$ cat config.mk
export PLATFORM = asap7
export DESIGN_NAME = mod_counter
export DESIGN_NICKNAME = d
export VERILOG_FILES = /design/src/rtl/counter_pkg.sv /design/src/rtl/mod_counter_prescaler.sv /design/src/rtl/mod_counter.sv
export SDC_FILE = /design/constraint.sdc
export NUM_CORES = 1
export LEC_CHECK = 0
export ABC_AREA = 1
export BUFFER_PORTS_ARGS = -buffer_cell BUFx2_ASAP7_75t_R
export CORE_MARGIN = 1
export CORE_UTILIZATION = 45
export CORNER = TC
export CTS_CLUSTER_DIAMETER = 30
export CTS_CLUSTER_SIZE = 30
export DETAILED_ROUTE_END_ITERATION = 8
export PLACE_DENSITY_LB_ADDON = 0.05
export SETUP_SLACK_MARGIN = 5.0
export SYNTH_ARGS = -nofsm -noshare
export SYNTH_HDL_FRONTEND = slang
export SYNTH_HIERARCHICAL = 1
export SYNTH_MINIMUM_KEEP_SIZE = 0
export SYNTH_SLANG_ARGS = --single-unit
$ cat constraint.sdc
# times in ps, capacitances in fF
create_clock -name Clk -period 450 [get_ports Clk]
set_input_delay 22.5 -clock Clk [delete_from_list [all_inputs] [get_ports Clk]]
set_output_delay 22.5 -clock Clk [all_outputs]
set_load 10 [all_outputs]
$ cat src/rtl/counter_pkg.sv
// Shared constants and helpers for the modulo counter slice.
package counter_pkg;

  localparam bit CNT_WRAP = 1'b0;
  localparam bit CNT_SAT  = 1'b1;

  // Bits needed to hold values 0..v-1; callers guarantee v >= 2.
  function automatic int clog2(input longint unsigned v);
    longint unsigned x;
    int r;
    r = 0;
    x = v - 64'd1;
    while (x > 0) begin
      r++;
      x = x >> 1;
    end
    return r;
  endfunction

endpackage

$ cat src/rtl/mod_counter_prescaler.sv
// Enable prescaler: raises Tick on every DIV-th enabled cycle.
module prescaler
  import counter_pkg::*;
#(
  parameter int DIV = 1
) (
  input  logic Clk,
  input  logic Clr,
  input  logic En,
  input  logic Sync_clr,
  output logic Tick
);

  generate
    if (DIV == 1) begin : g_bypass
      logic unused_pre;
      assign unused_pre = ^{Clk, Clr, Sync_clr};
      assign Tick = En;
    end else begin : g_div
      localparam int PW = clog2(DIV);
      localparam logic [PW-1:0] LAST = PW'(DIV - 1);
      logic [PW-1:0] p;

      assign Tick = En & (p == LAST);

      always_ff @(posedge Clk) begin
        if (!Clr)          p <= '0;
        else if (Sync_clr) p <= '0;
        else if (En)       p <= Tick ? '0 : p + 1'b1;
      end
    end
  endgenerate

endmodule

$ cat src/rtl/mod_counter.sv
// Up/down modulo-N counter with load clamp, prescaled enable, wrap/saturate bound.
module mod_counter
  import counter_pkg::*;
#(
  parameter int              WIDTH    = 16,
  parameter longint unsigned MODULUS  = 64'd1 << WIDTH,
  parameter int              PRESCALE = 1,
  parameter bit              SATURATE = CNT_WRAP
) (
  input  logic             Clk,
  input  logic             Clr,
  input  logic             En,
  input  logic             Up,
  input  logic             Load,
  input  logic [WIDTH-1:0] D,
  output logic [WIDTH-1:0] Q,
  output logic             TC,
  output logic             Wrap
);

  // Top count expressed in WIDTH bits; all-ones when MODULUS == 2**WIDTH.
  localparam logic [WIDTH-1:0] MAX_Q = WIDTH'(MODULUS - 64'd1);

  logic             tick;
  logic [WIDTH-1:0] bound;
  logic             at_bound;

  prescaler #(.DIV(PRESCALE)) u_pre (
    .Clk      (Clk),
    .Clr      (Clr),
    .En       (En),
    .Sync_clr (Load),
    .Tick     (tick)
  );

  assign bound    = Up ? MAX_Q : '0;
  assign at_bound = (Q == bound);
  assign TC       = En & tick & at_bound;

  always_ff @(posedge Clk) begin
    if (!Clr) begin
      Q    <= '0;
      Wrap <= 1'b0;
    end else if (Load) begin
      Q    <= (D > MAX_Q) ? MAX_Q : D;
      Wrap <= 1'b0;
    end else if (tick) begin
      if (at_bound) begin
        if (SATURATE != CNT_SAT) Q <= Up ? '0 : MAX_Q;
        Wrap <= 1'b1;
      end else begin
        Q    <= Up ? Q + 1'b1 : Q - 1'b1;
        Wrap <= 1'b0;
      end
    end else begin
      Wrap <= 1'b0;
    end
  end

endmodule
# After elaboration in Yosys (flattened, before gate mapping)
# Cells that the tools add are included.
op_classes:
  n_reduce_logical: 2
  n_eq_ne: 1
  n_addsub: 2
  n_mux: 7
  n_bitwise: 3
ops:
  columns: ["cell", "count"]
  rows:
  - ["$mux W16", 6]
  - ["$add A16 B1 Y16 const B", 1]
  - ["$eq A16 B16 Y1", 1]
  - ["$sub A16 B1 Y16 const B", 1]
  - ["$reduce_or A3 Y1", 1]
  - ["$not A1 Y1", 2]
  - ["$reduce_bool A2 Y1", 1]
  - ["$and A1 B1 Y1", 1]
  - ["$mux W1", 1]
word_totals:
  out_inout_bits: 18
  inputBits: 21
  ff_bits: 17

# Longest topological paths before layout
# Gate-level depths: netlist (run 1).
logic_depth:
  word_depth: 5
  mapped_depth: 12
  mapped_depth_nobuf: 10

# Modules after synthesis
# The synthesis (run 1) kept the hierarchy.
modules_own_cells:
  columns: ["mod", "cells_per_inst", "n_inst", "area_per_inst_um2"]
  rows:
  - ["mod_counter", 249, 1, 28.621]
  - ["prescaler", 1, 1, 0.073]

# Worst setup path after synthesis (run 1)
# Ideal clock, no wire load.
synth_path:
  kind: "flip-flop to flip-flop"
  start: "register Q[3]"
  end: "register Q[10]"
  setup_slack_ps: 163.0
  setup_ps: 20.7
  path_stages_with_launch: 10
  required_ps: 429.3
  synth_period_minus_slack_ps: 287.0
  t_arrival_ps: 266.3
  path_cell_list: "DFFHQNx1 -> INVx1 -> OA21x2 -> INVx1 -> OAI21x1 -> NOR2x2 -> INVx3 -> AO21x2 -> AND2x4 -> OAI21x1"
synth_via:
  elab_chain_len: 5
synth_lines:
  columns: ["item", "line", "text"]
  rows:
  - ["from (decl)", "mod_counter.sv:16", "output logic [WIDTH-1:0] Q,"]
  - ["from (signal assigned)", "mod_counter.sv:45", "Q <= (D > MAX_Q) ? MAX_Q : D;"]
  - ["from (signal assigned)", "mod_counter.sv:49", "if (SATURATE != CNT_SAT) Q <= Up ? '0 : MAX_Q;"]
  - ["from (signal assigned)", "mod_counter.sv:52", "Q <= Up ? Q + 1'b1 : Q - 1'b1;"]
  - ["$sub A16 B1 Y16 or $add A16 B1 Y16 (tied branches)", "mod_counter.sv:52", null]
  - ["$mux W16", "mod_counter.sv:52", null]
  - ["$mux W16 (*)", "mod_counter.sv:48", "if (at_bound) begin"]
  - ["$mux W16 (*)", "mod_counter.sv:47", "end else if (tick) begin"]
  - ["$mux W16 (*)", "mod_counter.sv:44", "end else if (Load) begin"]
# Mark *: on every way between the ends. The rest lies on a longest branch, timed or not. The select of a mux whose other input is x is not followed.
# A chain may end at the register's enable or synchronous reset.

# Worst setup path in the final report (run 1)
layout_path:
  start: "input Up"
  end: "output TC"
layout_via:
  elab_chain_len: 3
layout_lines:
  columns: ["item", "line", "text"]
  rows:
  - ["from (decl)", "mod_counter.sv:13", "input logic Up,"]
  - ["$mux W16", "mod_counter.sv:36", "assign bound = Up ? MAX_Q : '0;"]
  - ["$eq A16 B16 Y1", "mod_counter.sv:37", "assign at_bound = (Q == bound);"]
  - ["$and A1 B1 Y1", "mod_counter.sv:38", "assign TC = En & tick & at_bound;"]
  - ["to (decl)", "mod_counter.sv:17", "output logic TC,"]
# Every way passes these cells.

==> flow_summary_export.csv, run 1 <==
group,metric,value,unit
worst_setup_path,crit_required,428,ps
placed_design,place_inst,337,
worst_setup_path,crit_path_cell_trace,"BUFx2 -> XNOR2x2 -> NOR2x1 -> NAND2x1 -> NOR2x2 -> AND4x1 -> AND3x4 -> BUFx2",
synth,synth-compound-area-share,0.365,
synth,yosysWarnings,33,
power_and_ir_drop,p_switching,81.9,uW
detailed_routing,detail-route-antenna-nets,0,
clocking,htreeDepth,1,
detailed_routing,route.m3.wl,290,microns
power_and_ir_drop,pwr-share-clk,0.141,
grt,grt_pass1_vias,2126,
timing,rsz0062_at_grt,"false",
grt,track_usage,0.0783,
synth,synth_top_area_share,0.173,
worst_setup_path,setup.worst_path.start,"Up",
run_status,status,"complete, no violations",
detailed_routing,avgRoutedWirePerCell,1.73,microns
final_layout,fin_cells,348,
final_layout,area_growth,14.8,%
min_path,min_from,"Clr",
synth,yosys.area.top_type,"DFFHQNx1",
clocking,clkLatencyLatePin,47,ps
placed_design,globalplace.congestion,0.557,
timing,relSlewSlack,0.527,
floorplan,placementRows,29,
clocking,cts.clk_slew.worst_paths,34,ps
synth,netlist_instances,250,
power_and_ir_drop,swShare,0.466,
synth,seq_area_frac_synth,0.173,
timing,tns,0,ps
detailed_routing,firstDrtPassIters,2,
grt,grt_pass1_wl,978,microns
final_layout,fillers,367,
synth,syn_area_per_cell,0.115,sq um
timing,tightest_slew,151,ps
floorplan,coreArea,62.2,sq um
worst_setup_path,r2r-start,"Q[0]",
placed_design,dpl.hpwl,480,microns
worst_setup_path,path_class,"in2out",
min_path,hold_path.class,"in2reg",
floorplan,fp.dieW,9.99,microns
timing,finalClockSkew,3.44,ps
worst_setup_path,cpPeakStageDelay,68,ps
power_and_ir_drop,seqPwrFrac,0.298,
power_and_ir_drop,p_int,94.0,uW
final_layout,fin_nets,313,
detailed_routing,wirelength_m2,260,microns
timing,final-setup-viol-count,0,
synth,synth-xor-area-share,0.130,
run,maxCapViolations,0,
worst_setup_path,crit_path_end_kind,"primary output",
clocking,cts_resized,0,
floorplan,fp.dieH,9.99,microns
timing,fin_crit_sh,0.793,
detailed_routing,drc,0,
worst_setup_path,crit_path_start_kind,"input port",
clocking,cts_max_path_buffers,2,
power_and_ir_drop,vdd_ir_drop_max,1100,uV
worst_setup_path,arrival,334,ps
timing,hold_viol,0,
synth,ys_types,34,
clocking,cts_buffers,3,
synth,syn_area,28.7,sq um
synth,synthAdderAreaFrac,0.00711,
synth,yosys.area_share.simple,0.214,
synth,ys_ff_latch,17,
timing,slew_viol_final,0,
worst_setup_path,slowest_stage,"BUFx2",
worst_setup_path,path_max_fanout,26,
timing,setup_ws,93.2,ps
floorplan,start_util,0.462,
floorplan,num_io_pins,39,
detailed_routing,via_per_inst,6.27,
floorplan,dieArea,99.7,sq um
detailed_routing,drt_iter0_drc,42,
placed_design,place_ws,99.1,ps
placed_design,portBuffers,38,
grt,grt-ovfl-total,0,
detailed_routing,vias,2181,
synth,synth.area.top_cells,"DFFHQNx1 (17%), AOI21x1 (9.8%), OA21x2 (7.8%), OAI21x1 (7.7%), INVx1 (7.2%)",
clocking,cts_sinks,17,
grt,grt_max_degree,27,
power_and_ir_drop,powerDensity,5340,mW/mm^2
detailed_routing,wl,603,microns
clocking,cts_tree,"done",
synth,synth_comb_area_leader,"compound AO/OA/AOI/OAI gates",
worst_setup_path,path_common_cell,"BUFx2",
final_layout,final_util,0.530,
power_and_ir_drop,leakagePower,0.0252,uW
power_and_ir_drop,pwr-share-comb,0.561,
synth,syn_nets,272,
timing,period_minus_slack,357,ps
clocking,root_buffer,"BUFx2",
detailed_routing,wl_m4,34,microns
timing,max_freq,2800,MHz
final_layout,n_antenna_cell,0,
final_layout,drive_above_1_share,0.372,
[layout make-up]
| type | instances | area [sq um] | share of cell area |
|---|---|---|---|
| multi-input combinational | 175 | 20.5 | 0.623 |
| sequential | 17 | 4.96 | 0.150 |
| timing repair buffer | 45 | 3.28 | 0.0996 |
| inverter | 49 | 2.19 | 0.0664 |
| tap | 58 | 1.69 | 0.0513 |
| clock buffer | 4 | 0.292 | 0.00885 |
[cells by family after synthesis]
logic type,count (synthesis)
XOR/XNOR,23
AND/OR/NAND/NOR,61
flip-flops,17
adder cells (fa/ha/maj),1
AO/OA/AOI/OAI,90
buffers and inverters,58
[metal layers]
layer,GRT usage,vias up,share of wire
M6,0,0,0
M2,0.181,1194,0.43
M1,-,885,-
M5,0.0227,0,0.032
M4,0.0201,24,0.056
M3,0.155,78,0.48
M7,0,-,0
[metrics by stage]
step	power, uW	hold WS (ps)	area, sq um
floorplan	140	31.0	28.7
global placement	152	49.5	32.1
detailed placement	152	49.9	32.1
CTS	177	8.74	33.0
global route	183	6.67	33.0
finish	176	9.07	33.0
[power groups by stage]
stage / logic, uW / clock network, uW / registers [uW]
floorplan: 86.2 / 0 / 54.0
CTS: 99.2 / 25.1 / 52.5
detailed placement: 97.9 / 0 / 54.4
global placement: 97.9 / 0 / 54.4
global route: 103 / 26.8 / 52.8
finish: 98.7 / 24.7 / 52.5
[worst max-delay path, delay by kind of cell]
family | cells | cell delay [ps]
buffers and inverters | 2 | 104
AND/OR/NAND/NOR | 5 | 128
XOR/XNOR | 1 | 63
[cell usage in the layout, fill, tap and decap left out, types with 5 or more instances in the layout]
master    Yosys  layout
AO21x1        5       5
AO22x1        9       9
AOI21x1      24      24
AOI22x1       7       7
BUFx2         5      49
DFFHQNx1     17      17
INVx1        47      47
NAND2x1      23      23
NOR2x1       20      20
OA21x2       22      22
OAI21x1      19      19
XNOR2x2      11      11
XOR2x2       10      10
[Yosys cell counts (all sizes together)]
cell,number
OA21,22
AO32,1
XNOR2,12
AND4,1
AOI22,7
NOR2,23
NAND3,1
AND2,3
BUF,9
OR2,2
XOR2,11
AO22,9
FA,1
AND3,4
OAI21,19
DFFHQN,17
NAND2,26
INV,49
AOI21,24
NOR3,1
AOI211,2
AO21,6
[flip-flops by register name (all words and copies together) (netlist names)]
name	count
Q	16
Wrap	1
[worst paths after layout]
check | end | slack (ps) | depth (start not counted)
setup / recovery | TC | 93 | 8
hold / removal | Q[1] | 9 | 2
setup reg to reg | Q[10] | 149 | 8
hold reg to reg | Q[15] | 76 | 3
[timing repair]
item                      in CTS  in global routing
setup buffers                  0                  0
hold buffers                   7                  0
hold endpoints to repair       7                  0
Power figures use the tool's default switching activity.
==> run 2: changes to the inputs <==
==> constraint.sdc (replaced) <==
# times in ps, capacitances in fF
create_clock -name Clk -period 300 [get_ports Clk]
set_input_delay 15 -clock Clk [delete_from_list [all_inputs] [get_ports Clk]]
set_output_delay 15 -clock Clk [all_outputs]
set_load 10 [all_outputs]
==> run 2 against run 1 <==
The run now ends with negative setup slack unresolved. Power up 59%. Via count up 3.2%. Global-route usage up 0.20 points. Clock-buffer cell count unchanged. First-iteration DRC count down 33%. Largest cell class unchanged.
==> flow_summary_export.csv, run 2 (synthesis gave the netlist of run 1 again) <==
group,metric,value,unit
power_and_ir_drop,powerDensity,7850,mW/mm^2
timing,hold_viol,0,
min_path,hold_path.class,"in2reg",
worst_setup_path,reg2reg_depth,8,
timing,tightest_slew,95.6,ps
timing,rsz0062_at_grt,"true",
final_layout,area_growth,23.9,%
worst_setup_path,crit_path_start_kind,"register",
power_and_ir_drop,leakagePower,0.0294,uW
worst_setup_path,arrival,288,ps
grt,grt-ovfl-total,0,
final_layout,final_util,0.572,
worst_setup_path,path_max_fanout,3,
min_path,min_from,"D[10]",
final_layout,largest_reg_flops,16,
run_status,violations,"negative setup slack",
detailed_routing,drc,0,
floorplan,dieArea,99.7,sq um
clocking,cts_tree,"done",
clocking,root_buffer,"BUFx2",
detailed_routing,vias,2250,
worst_setup_path,crit_required,285,ps
final_layout,mostFrequentLayoutCell,"BUFx2",
final_layout,fin_nets,337,
min_path,holdPathEnd,"Q[10]",
worst_setup_path,path_class,"reg2out",
clocking,cts.clk_slew.worst_paths,36,ps
floorplan,fp.dieH,9.99,microns
clocking,cts_buffers,3,
worst_setup_path,reg2reg_setup_slack,18,ps
floorplan,num_io_pins,39,
clocking,cts_sinks,17,
final_layout,top_regs,"Q: 16 flops, Wrap: 1 flops",
floorplan,coreArea,62.2,sq um
grt,track_usage,0.0802,
final_layout,layout_common_cells,"BUFx2 (50), INVx1 (45), AOI21x1 (24), OA21x2 (22), NAND2x1 (21)",
grt,grt_max_degree,20,
final_layout,n_antenna_cell,0,
clocking,htreeDepth,1,
detailed_routing,detail-route-antenna-nets,0,
placed_design,dpl.hpwl,511,microns
timing,max_freq,3300,MHz
detailed_routing,avgRoutedWirePerCell,1.68,microns
final_layout,regMostFlops,"Q",
timing,final-setup-viol-count,1,
power_and_ir_drop,vdd_ir_drop_max,1730,uV
worst_setup_path,r2r-end,"Q[10]",
placed_design,portBuffers,38,
floorplan,fp.dieW,9.99,microns
timing,fin_crit_sh,1.01,
placed_design,globalplace.congestion,0.542,
detailed_routing,wl,626,microns
placed_design,place_inst,350,
detailed_routing,firstDrtPassIters,4,
run,maxCapViolations,0,
run_status,status,"complete, but fails checks",
clocking,cts_max_path_buffers,2,
worst_setup_path,r2r-start,"Q[1]",
timing,relSlewSlack,0.701,
grt,grt_pass1_vias,2147,
timing,period_minus_slack,303,ps
min_path,whs_path_depth,4,
floorplan,start_util,0.462,
clocking,clkLatencyLatePin,47,ps
final_layout,fin_cells,372,
timing,finalClockSkew,3.12,ps
final_layout,drive_above_1_share,0.436,
grt,grt_pass1_wl,1000,microns
timing,setup_ws,-3.13,ps
detailed_routing,drt_iter0_drc,28,
floorplan,placementRows,29,
detailed_routing,via_per_inst,6.05,
timing,slew_viol_final,0,
worst_setup_path,crit_path_end_kind,"primary output",
run 2: changes by cell type in the layout (fill, tap and decap cells not counted), sizes merged:
cell	previous run	this run
BUF	49	73
run 2: power breakdown:
part | internal [uW] | switching, uW
combinational | 64.4 | 98.3
sequential | 73.1 | 4.90
clock | 13.6 | 24.7
run 2: worst max-delay path by stage:
stage	to	slack, ps	from	cells past startpoint
detailed placement	Q[10]	11	Q[0]	8
global route	TC	-14	Q[9]	8
floorplan	Q[10]	13	Q[3]	9
finish	TC	-3	Q[9]	8
CTS	TC	-8	Q[9]	8
global placement	TC	13	Up	10
run 2: worst max-delay path: stages, from the launching register on:
cell,delay [ps]
DFFHQNx1,67
XOR2x2,42
NAND2x2,11
INVx2,10
NAND2x2,11
NOR2x2,11
AND4x1,35
AND3x4,31
BUFx12f,20
run 2: routing by layer:
metal / GRT usage / wire length (microns) / up-vias
M1: - / - / 930
M2: 0.185 / 265 / 1203
M3: 0.161 / 300 / 93
M4: 0.0181 / 38 / 24
M5: 0.0236 / 22 / 0
M6: 0 / 0 / 0
M7: 0 / 0 / -
run 2: through the flow:
| step | TNS [ps] | hold WS (ps) | setup WS, ps | instance area [sq um] | power [uW] |
|---|---|---|---|---|---|
| CTS | -8.40 | 0.104 | -8.40 | 35.4 | 280 |
| floorplan | 0 | 23.5 | 13.0 | 28.7 | 210 |
| finish | -3.13 | 1.37 | -3.13 | 35.5 | 279 |
| detailed placement | 0 | 42.5 | 11.4 | 33.5 | 235 |
| global route | -14.1 | 0.195 | -14.1 | 35.5 | 289 |
| global placement | 0 | 42.1 | 13.0 | 33.5 | 236 |
run 2: area by class of cell:
type                            count  area (sq um)
Multi-Input combinational cell    175          20.7
Inverter                           49          2.22
Clock buffer                        4         0.292
Sequential cell                    17          4.97
Fill cell                         374          26.6
Timing Repair Buffer               69          5.72
Tap cell                           58          1.69
run 2: repair_timing:
| action | CTS | global route |
|---|---|---|
| endpoints found under the setup margin | 1 | 2 |
| hold endpoints to repair | 9 | 1 |
| pin swaps | 10 | 7 |
| resized for setup | 8 | 1 |
| hold buffers | 8 | 1 |
| setup buffers | 8 | 1 |
==> run 3: changes to the inputs <==
--- a/config.mk
+++ b/config.mk
@@ -13,7 +13,7 @@
 export CTS_CLUSTER_DIAMETER = 30
 export CTS_CLUSTER_SIZE = 30
 export DETAILED_ROUTE_END_ITERATION = 8
-export PLACE_DENSITY_LB_ADDON = 0.05
+export PLACE_DENSITY = 0.7
 export SETUP_SLACK_MARGIN = 5.0
 export SYNTH_ARGS = -nofsm -noshare
 export SYNTH_HDL_FRONTEND = slang
==> constraint.sdc (replaced) <==
# times in ps, capacitances in fF
create_clock -name Clk -period 300 [get_ports Clk]
set_input_delay 60 -clock Clk [delete_from_list [all_inputs] [get_ports Clk]]
set_output_delay 60 -clock Clk [all_outputs]
set_load 10 [all_outputs]
==> run 3 against run 2 <==
The run still ends with negative setup slack unresolved. Wire length grew 2.2%. Utilization grew 3.7 points. Flip-flop and latch count is the same. Clock power grew 34%. Combinational power grew 11%. Clock skew grew 1.0 ps. Global-route usage grew 0.30 points. Clock-buffer cell count is the same. Sequential share of layout area shrank 0.88 points. Critical path type unchanged. Largest cell class unchanged.
==> flow_summary_export.csv, run 3 (synthesis gave the netlist of run 1 again) <==
group,metric,value,unit
worst_setup_path,arrival,292,ps
floorplan,fp.dieH,9.99,microns
detailed_routing,firstDrtPassIters,2,
power_and_ir_drop,seqPwrFrac,0.252,
floorplan,start_util,0.462,
detailed_routing,via_per_inst,6.07,
final_layout,top_regs,"Q: 16 flops, Wrap: 1 flops",
timing,tightest_slew,100,ps
run_status,status,"complete, but fails checks",
run,maxCapViolations,0,
worst_setup_path,slowest_stage,"DFFHQNx1",
timing,slew_viol_final,0,
detailed_routing,drc,0,
grt,grt_pass1_wl,1050,microns
worst_setup_path,cpPeakStageDelay,66,ps
worst_setup_path,r2r-start,"Q[0]",
detailed_routing,avgRoutedWirePerCell,1.62,microns
detailed_routing,vias,2405,
power_and_ir_drop,pwr-share-clk,0.165,
detailed_routing,route.m3.wl,311,microns
timing,relSlewSlack,0.687,
detailed_routing,detail-route-antenna-nets,0,
final_layout,area_growth,31.8,%
power_and_ir_drop,p_int,177,uW
final_layout,largest_reg_flops,16,
timing,period_minus_slack,352,ps
timing,max_freq,2840,MHz
clocking,root_buffer,"BUFx2",
final_layout,seq_area,4.96,sq um
power_and_ir_drop,p_switching,134,uW
min_path,min_from,"D[15]",
worst_setup_path,crit_path_end_kind,"primary output",
final_layout,fillers,365,
timing,rsz0062_at_grt,"true",
worst_setup_path,reg2reg_depth,9,
final_layout,design_area,37.8,sq um
min_path,holdPathEnd,"Q[15]",
worst_setup_path,path_max_fanout,2,
floorplan,coreArea,62.2,sq um
clocking,cts.clk_slew.worst_paths,39,ps
grt,grt_pass1_vias,2369,
worst_setup_path,crit_required,240,ps
worst_setup_path,crit_path_start_kind,"register",
placed_design,globalplace.congestion,0.553,
timing,final-setup-viol-count,1,
power_and_ir_drop,powerDensity,8210,mW/mm^2
worst_setup_path,crit_path_cell_trace,"XNOR2x2 -> NOR2x1 -> NAND2x1 -> NOR2x2 -> AND4x1 -> AND3x4 -> BUFx12f",
floorplan,dieArea,99.7,sq um
final_layout,layout_common_cells,"BUFx3 (54), INVx1 (45), BUFx2 (39), AOI21x1 (24)",
final_layout,n_antenna_cell,0,
timing,hold_viol,0,
detailed_routing,wirelength_m2,255,microns
final_layout,regMostFlops,"Q",
clocking,htreeDepth,1,
grt,grt_max_degree,15,
worst_setup_path,path_class,"reg2out",
clocking,cts_max_path_buffers,2,
clocking,cts_sinks,17,
timing,fin_hold_ws,26.8,ps
timing,fin_crit_sh,1.17,
min_path,hold_path.class,"in2reg",
placed_design,dpl.hpwl,543,microns
final_layout,drive_above_1_share,0.473,
floorplan,fp.dieW,9.99,microns
run_status,violations,"negative setup slack",
floorplan,num_io_pins,39,
power_and_ir_drop,vdd_ir_drop_max,1880,uV
grt,track_usage,0.0832,
detailed_routing,drt_iter0_drc,22,
min_path,whs_path_depth,3,
power_and_ir_drop,pwr-share-comb,0.583,
clocking,cts_buffers,3,
detailed_routing,wl_m4,47,microns
power_and_ir_drop,leakagePower,0.0327,uW
timing,setup_ws,-51.8,ps
worst_setup_path,r2r-end,"Q[10]",
final_layout,mostFrequentLayoutCell,"BUFx3",
grt,grt-ovfl-total,0,
detailed_routing,wl,640,microns
floorplan,placementRows,29,
clocking,clkLatencyLatePin,49,ps
final_layout,fin_nets,361,
timing,finalClockSkew,4.12,ps
placed_design,place_area,37.0,sq um
power_and_ir_drop,swShare,0.431,
final_layout,multi_input_area,20.7,sq um
placed_design,portBuffers,38,
worst_setup_path,reg2reg_setup_slack,16,ps
clocking,cts_tree,"done",
[run 3: changes by cell type in the layout (fill, tap and decap cells not counted), sizes merged]
| cell | before | now |
|---|---|---|
| BUF | 73 | 97 |
[run 3: per-layer routing]
metal | vias up | share of wire | GRT usage
M7 | - | 0 | 0
M6 | 0 | 0 | 0
M5 | 0 | 0.039 | 0.0291
M4 | 24 | 0.073 | 0.0168
M3 | 104 | 0.49 | 0.172
M2 | 1298 | 0.40 | 0.184
M1 | 979 | - | -
[run 3: how the worst max path moves through the flow]
| stage | startpoint | to | cells after the start |
|---|---|---|---|
| after floorplan | Up | TC | 9 |
| after global placement | Up | TC | 8 |
| after detailed placement | Up | TC | 8 |
| after CTS | Q[5] | TC | 8 |
| after global routing | Q[5] | TC | 8 |
| final | Q[11] | TC | 7 |
[run 3: area by class of cell]
cell class	count	area share
Clock buffer	4	0.0112
Inverter	49	0.0586
Multi-Input combinational cell	175	0.546
Sequential cell	17	0.131
Tap cell	58	0.0447
Timing Repair Buffer	93	0.208
[run 3: power by group through the flow]
stage / sequential [uW] / clock, uW / combinational [uW]
after floorplan: 80.9 / 0 / 131
after global placement: 81.2 / 0 / 178
after detailed placement: 81.1 / 0 / 180
after CTS: 78.3 / 50.2 / 181
after global routing: 78.6 / 52.4 / 188
final: 78.2 / 51.3 / 181
[run 3: what timing repair did]
item / in CTS / in global routing
pin swaps: 5 / 0
setup buffers: 1 / 0
setup endpoints to repair: 1 / 1
hold buffers: 0 / 0
gates resized for setup: 8 / 0
[run 3: worst max-delay path: cells and delay by family (launching register included)]
| family | cells | cell delay [ps] |
|---|---|---|
| AND/OR/NAND/NOR | 5 | 115 |
| XOR/XNOR | 1 | 41 |
| flip-flops | 1 | 66 |
| buffers and inverters | 1 | 20 |
[run 3: per-stage QoR]
step | utilization | cells | setup WS, ps | total power (uW) | setup TNS [ps]
floorplan | - | 250 | -25.0 | 212 | -25.0
global placement | 0.595 | 391 | -67.9 | 260 | -407
detailed placement | 0.595 | 391 | -69.1 | 261 | -436
CTS | 0.608 | 396 | -50.9 | 310 | -50.9
global route | 0.608 | 396 | -59.1 | 319 | -59.1
finish | 0.608 | 396 | -51.8 | 311 | -51.8
